### src/rtl/uart_sink.sv
// uart_sink: buffers one fixed-length message from the UART RX path with a running checksum.
// Optional inter-byte gap timeout is enabled with UART_SINK_TIMEOUT_EN.
module uart_sink #(
  parameter int MESSAGE_LEN = 512,
  parameter int TIMEOUT     = 100000,
  localparam int CW         = $clog2(MESSAGE_LEN + 1)
) (
  input  logic          clk,
  input  logic          rst_n,
  input  logic [7:0]    i_data,
  input  logic          i_valid,
  input  logic [8:0]    i_rd_addr,
  output logic [7:0]    o_rd_data,
  output logic [CW-1:0] o_count,
  output logic [31:0]   o_sum,
  output logic          o_busy,
  output logic          o_done,
  output logic          o_dropped,
  output logic          o_timeout
);

  typedef enum logic [1:0] {
    IDLE,
    RECV,
    DONE
  } state_t;

  state_t        state_q;
  state_t        state_d;
  logic [CW-1:0] count_q;
  logic [CW-1:0] count_d;
  logic [31:0]   sum_q;
  logic [31:0]   sum_d;
  logic          dropped_q;
  logic          wr_en;
  logic [8:0]    wr_addr;
  logic          timeout_hit;
  logic [7:0]    mem [0:511];
  logic [7:0]    rd_data_q;

  localparam logic [CW-1:0] LAST = CW'(MESSAGE_LEN - 1);

`ifdef UART_SINK_TIMEOUT_EN
  localparam int GW = $clog2(TIMEOUT + 1);
  logic [GW-1:0] gap_q;

  assign timeout_hit = (state_q == RECV) && !i_valid
                    && (gap_q == GW'(TIMEOUT - 1));

  // Gap counter: counts idle RECV cycles, cleared on bytes and outside RECV
  always_ff @(posedge clk or negedge rst_n) begin
    if (!rst_n) begin
      gap_q <= '0;
    end else if (state_q != RECV || i_valid || timeout_hit) begin
      gap_q <= '0;
    end else begin
      gap_q <= gap_q + 1'b1;
    end
  end
`else
  logic unused_cfg;
  assign unused_cfg  = ^TIMEOUT;
  assign timeout_hit = 1'b0;
`endif

  // Next-state, write control and count/sum update
  always_comb begin
    state_d = state_q;
    count_d = count_q;
    sum_d   = sum_q;
    wr_en   = 1'b0;
    wr_addr = 9'(count_q);
    unique case (state_q)
      IDLE: begin
        if (i_valid) begin
          wr_en   = 1'b1;
          wr_addr = '0;
          count_d = CW'(1);
          sum_d   = {24'b0, i_data};
          state_d = RECV;
        end
      end
      RECV: begin
        if (i_valid) begin
          wr_en   = 1'b1;
          count_d = count_q + 1'b1;
          sum_d   = sum_q + {24'b0, i_data};
          if (count_q == LAST) begin
            state_d = DONE;
          end
        end else if (timeout_hit) begin
          state_d = IDLE;
        end
      end
      DONE: begin
        state_d = IDLE;
      end
      default: begin
        state_d = IDLE;
      end
    endcase
  end

  // State, count and checksum registers
  always_ff @(posedge clk or negedge rst_n) begin
    if (!rst_n) begin
      state_q <= IDLE;
      count_q <= '0;
      sum_q   <= '0;
    end else begin
      state_q <= state_d;
      count_q <= count_d;
      sum_q   <= sum_d;
    end
  end

  // Sticky flag for a byte lost in the DONE cycle
  always_ff @(posedge clk or negedge rst_n) begin
    if (!rst_n) begin
      dropped_q <= 1'b0;
    end else if (state_q == DONE && i_valid) begin
      dropped_q <= 1'b1;
    end
  end

  // Message buffer write port; contents need no reset
  always_ff @(posedge clk) begin
    if (wr_en) begin
      mem[wr_addr] <= i_data;
    end
  end

  // Registered read port; same-address write returns old data
  always_ff @(posedge clk or negedge rst_n) begin
    if (!rst_n) begin
      rd_data_q <= '0;
    end else begin
      rd_data_q <= mem[i_rd_addr];
    end
  end

  assign o_rd_data = rd_data_q;
  assign o_count   = count_q;
  assign o_sum     = sum_q;
  assign o_busy    = (state_q == RECV);
  assign o_done    = (state_q == DONE);
  assign o_dropped = dropped_q;
  assign o_timeout = timeout_hit;

endmodule

### config.mk
export PLATFORM = ihp-sg13g2
export DESIGN_NAME = uart_sink
export DESIGN_NICKNAME = d
export VERILOG_FILES = /design/src/rtl/uart_sink.sv
export SDC_FILE = /design/constraint.sdc
export NUM_CORES = 2
export LEC_CHECK = 0
export BUFFER_PORTS_ARGS = -buffer_cell sg13g2_buf_2
export CORE_ASPECT_RATIO = 0.6
export CORE_MARGIN = 30
export CORE_UTILIZATION = 47
export CTS_CLUSTER_SIZE = 8
export DETAILED_ROUTE_END_ITERATION = 16
export PLACE_DENSITY = 0.63
export SETUP_SLACK_MARGIN = 0.05
export SLEW_MARGIN = 20
export SYNTH_ARGS = -nofsm -noshare
export SYNTH_HDL_FRONTEND = slang
export SYNTH_SLANG_ARGS = --single-unit
### constraint.sdc
create_clock -name clk -period 2.41 [get_ports clk]
set_input_delay 0.482 -clock clk [delete_from_list [all_inputs] [get_ports clk]]
set_output_delay 0.482 -clock clk [all_outputs]
set_load 0.02 [all_outputs]
==> metrics <==
outcome finished, violations left; failing checks fanout limit, setup timing; worst r2r src state_q[1]; VDD IR max 0.0117 V; Overflow after GRT 0; ys flop type dfrbpq_1; max-slew violation count 0; xor-xnor portion of the synthesized cell area 0.000530; Worst EP arrival around 3.0 ns; DRC Markers 0; Die X about 1200 um; GPL Wtd Cong 0.522; CP Launch Type input pin; Setup CP Type input pin to register; pins over their fanout limit 13; CP dominant cell by count buf_4; CTS Root Cell buf_16; gr usage total 0.134; CTS tree built; R2R depth 10; layout overhead on the synthesized area 24.4%; switching share of power 0.173; register area share after synthesis 0.570; Critical Path RT 2.83 ns; # rows 178; fin crit share 1.05; vias 124,542; initial antenna violation count 26; Comb pwr share 0.075; number of vias per cell 6.21; io pins 74; Net Sw Power 0.0316 W; compound-gate portion of the synthesized area 0.0271; internal power between 0.15 and 0.2 W; multiplexer area fraction after synthesis 0.309; Post-Synthesis Cells ~14,000; Fin Setup TNS -0.502 ns; critical-path cell list buf_4 -> buf_16 -> buf_16 -> nor2b_1 -> buf_8 -> a221oi_1 -> buf_4 -> a22oi_1 -> buf_2 -> a21oi_1 -> nor3_2 -> buf_2 -> nand4_1 -> buf_4 -> nand4_1; Worst Hold Path Cells 2; syn avg cell area about 26 um2; slew margin rel. 0.644; Netlist cell types 38; clk sink count 4,149; worst slew pin tran approximately 0.89 ns; Syn Std Cell Area ~360,000 um2; Critical Path Sink Type register; Starting Density 0.471; # fillers between 30,000 and 40,000; Die H 734 um; hold path start mem[231][7]; Clock transition at path regs 0.03 ns; post-detailed-route wirelength per cell 47.0 um; share of cells above drive strength 1 0.128; critical path buffer and inverter count 8; post-synthesis simple-gate area fraction 0.0406; H-tree levels 7; CP max FO 8; CP top delay family buffers and inverters; die area 870,000 um2; Tot Pwr 0.183 W; core area 756,000 um2; placed cells 19,264; yosys synthesis warning count 1; critical path's largest stage delay approximately 0.41 ns; first-pass GRT wire length 1,280,000 um; vias in the first global route between 100k and 150k; hold violation total from the final report 0; Clock Skew 0.0320 ns; final setup violation count 6; Max Freq between 300 and 400 MHz; post-route ant nets 0; CTS max path bufs 4; leakage 23,000 nW; largest net degree at the start of global routing 17; FF-to-FF End mem[98][5]; Worst-Skew Late Latency ~0.56 ns; iteration-0 DRC count of the detailed router roughly 7,100; Hold Path End mem[231][7]; Min Hold Slack 0.278 ns; main combinational cell family by area after synthesis multiplexers; Seq cells post-synth around 4,100; sequential power share 0.549; reg-to-reg slack, setup between 0.15 and 0.2 ns; Hold WC Path Type register to register; max-capacitance violation count 0; fin crit period 2.54 ns; slowest library cell on the worst path nor2b_1; Inserted Clock Buffers approximately 660; half-perimeter wire length after placement ~740,000 um; Nets 19,945; clock share of power 0.377; post-route insts no fill 20,052; WL final 943,000 um; setup slack after layout -0.126 ns; I/O Buffers 72; PwrDens 412 nW/um2; tap cells 0; DRT Pass-1 Iters 5; RSZ-0062 raised after global routing false
-- timing repair --
item                                    4_1_cts  5_1_grt
pin swaps                                     7        9
resized for setup                            13       25
hold endpoints to repair                      5        0
cloned                                        0        0
hold buffers                                  2        0
endpoints found under the setup margin        7      153
setup buffers                                 1        0
-- cell type report --
cell class / count / area [um2] / area share
flip-flops and latches: 4149 / 203000 / 0.459
clock buffers: 762 / 34500 / 0.0779
tie cells: 4097 / 29700 / 0.0671
repair buffers: 3248 / 40800 / 0.0921
multi-input cells: 7731 / 134000 / 0.303
diodes: 23 / 125 / 0.000282
inverters: 42 / 232 / 0.000524
-- tightest hold or removal path, cell delays in order (launching register included) --
cell	delay, ns
dfrbpq_1	0.17
nand2_1	0.04
o21ai_1	0.04
-- power groups by stage --
stage	Clock [W]	Combinational [W]	Sequential [W]
floorplan	0	0.00814	0.100
global placement	0	0.0132	0.101
detailed placement	0	0.0133	0.101
CTS	0.0685	0.0134	0.100
global route	0.0711	0.0144	0.100
finish	0.0688	0.0136	0.100
-- how the worst max path moves through the flow --
stage,from,slack (ns),cells past startpoint,endpoint
global route,i_rd_addr[1],0.04,16,o_rd_data[6]
CTS,i_rd_addr[2],-0.09,14,o_rd_data[4]
floorplan,i_rd_addr[2],0.45,11,o_rd_data[5]
global placement,i_rd_addr[2],-1.23,14,o_rd_data[4]
finish,i_rd_addr[0],-0.13,15,o_rd_data[7]
detailed placement,i_rd_addr[2],-1.22,14,o_rd_data[4]
-- sequential cells by signal, summed over array words and instances, names as in the netlist --
signal / cells
o_rd_data: 8
mem: 4096
o_sum: 32
o_count: 10
o_dropped: 1
state_q: 2
-- routing by layer --
metal / up-vias / global-route usage / wire length, um
Metal5: - / 0.00508 / 11100
Metal4: 202 / 0.00442 / 24700
Metal3: 2516 / 0.269 / 511000
Metal2: 59512 / 0.255 / 396000
Metal1: 62312 / - / -
-- kinds of logic (layout without fill, tap and decap cells) --
logic type | Yosys count | after routing
compound gates | 954 | 954
xor+xnor | 13 | 13
buf+inv | 1692 | 4052
flops | 4149 | 4149
mux | 5005 | 5005
other cells | 2 | 4120
simple gates | 1759 | 1759
-- Yosys cell counts (38+ instances only) --
cell / n / share of area
buf_4: 644 / 0.026
nor3_1: 80 / 0.0020
a221oi_1: 78 / 0.0032
nand4_1: 73 / 0.0022
dfrbpq_1: 4149 / 0.57
nor4_1: 38 / 0.0012
buf_8: 77 / 0.0051
buf_1: 581 / 0.012
a22oi_1: 271 / 0.0083
mux2_1: 4043 / 0.21
nand2_1: 485 / 0.0099
buf_2: 348 / 0.0089
o21ai_1: 450 / 0.011
a21oi_1: 128 / 0.0033
mux4_1: 962 / 0.10
nand3_1: 138 / 0.0035
inv_1: 40 / 0.00061
nand2b_1: 205 / 0.0052
and2_1: 40 / 0.0010
nor2_1: 597 / 0.012
-- per-stage QoR --
stage	util	setup slack (ns)	cell area, um2
3_5_place_dp	0.540	-1.22	408000
6_report	0.586	-0.126	443000
3_3_place_gp	0.540	-1.23	408000
4_1_cts	0.586	-0.0893	443000
2_1_floorplan	-	0.447	386000
5_1_grt	0.586	0.0429	443000
-- cells in the final DEF, fill, tap and decap left out, types with 3 or more instances in the layout --
| master | n |
|---|---|
| a21o_1 | 27 |
| a21oi_1 | 125 |
| a21oi_2 | 3 |
| a221oi_1 | 78 |
| a22oi_1 | 271 |
| and2_1 | 40 |
| and3_1 | 16 |
| and4_1 | 6 |
| antennanp | 23 |
| buf_1 | 1475 |
| buf_16 | 823 |
| buf_2 | 611 |
| buf_4 | 459 |
| buf_8 | 640 |
| dfrbpq_1 | 4149 |
| inv_1 | 40 |
| mux2_1 | 4043 |
| mux4_1 | 962 |
| nand2_1 | 483 |
| nand2_2 | 5 |
| nand2b_1 | 205 |
| nand3_1 | 138 |
| nand4_1 | 73 |
| nor2_1 | 593 |
| nor2_2 | 5 |
| nor2b_1 | 23 |
| nor2b_2 | 5 |
| nor3_1 | 74 |
| nor3_2 | 13 |
| nor4_1 | 35 |
| nor4_2 | 4 |
| o21ai_1 | 450 |
| or2_1 | 21 |
| or3_1 | 9 |
| or4_1 | 10 |
| tiehi | 4096 |
| xnor2_1 | 7 |
| xor2_1 | 6 |
(Power assumes the default switching activity.)
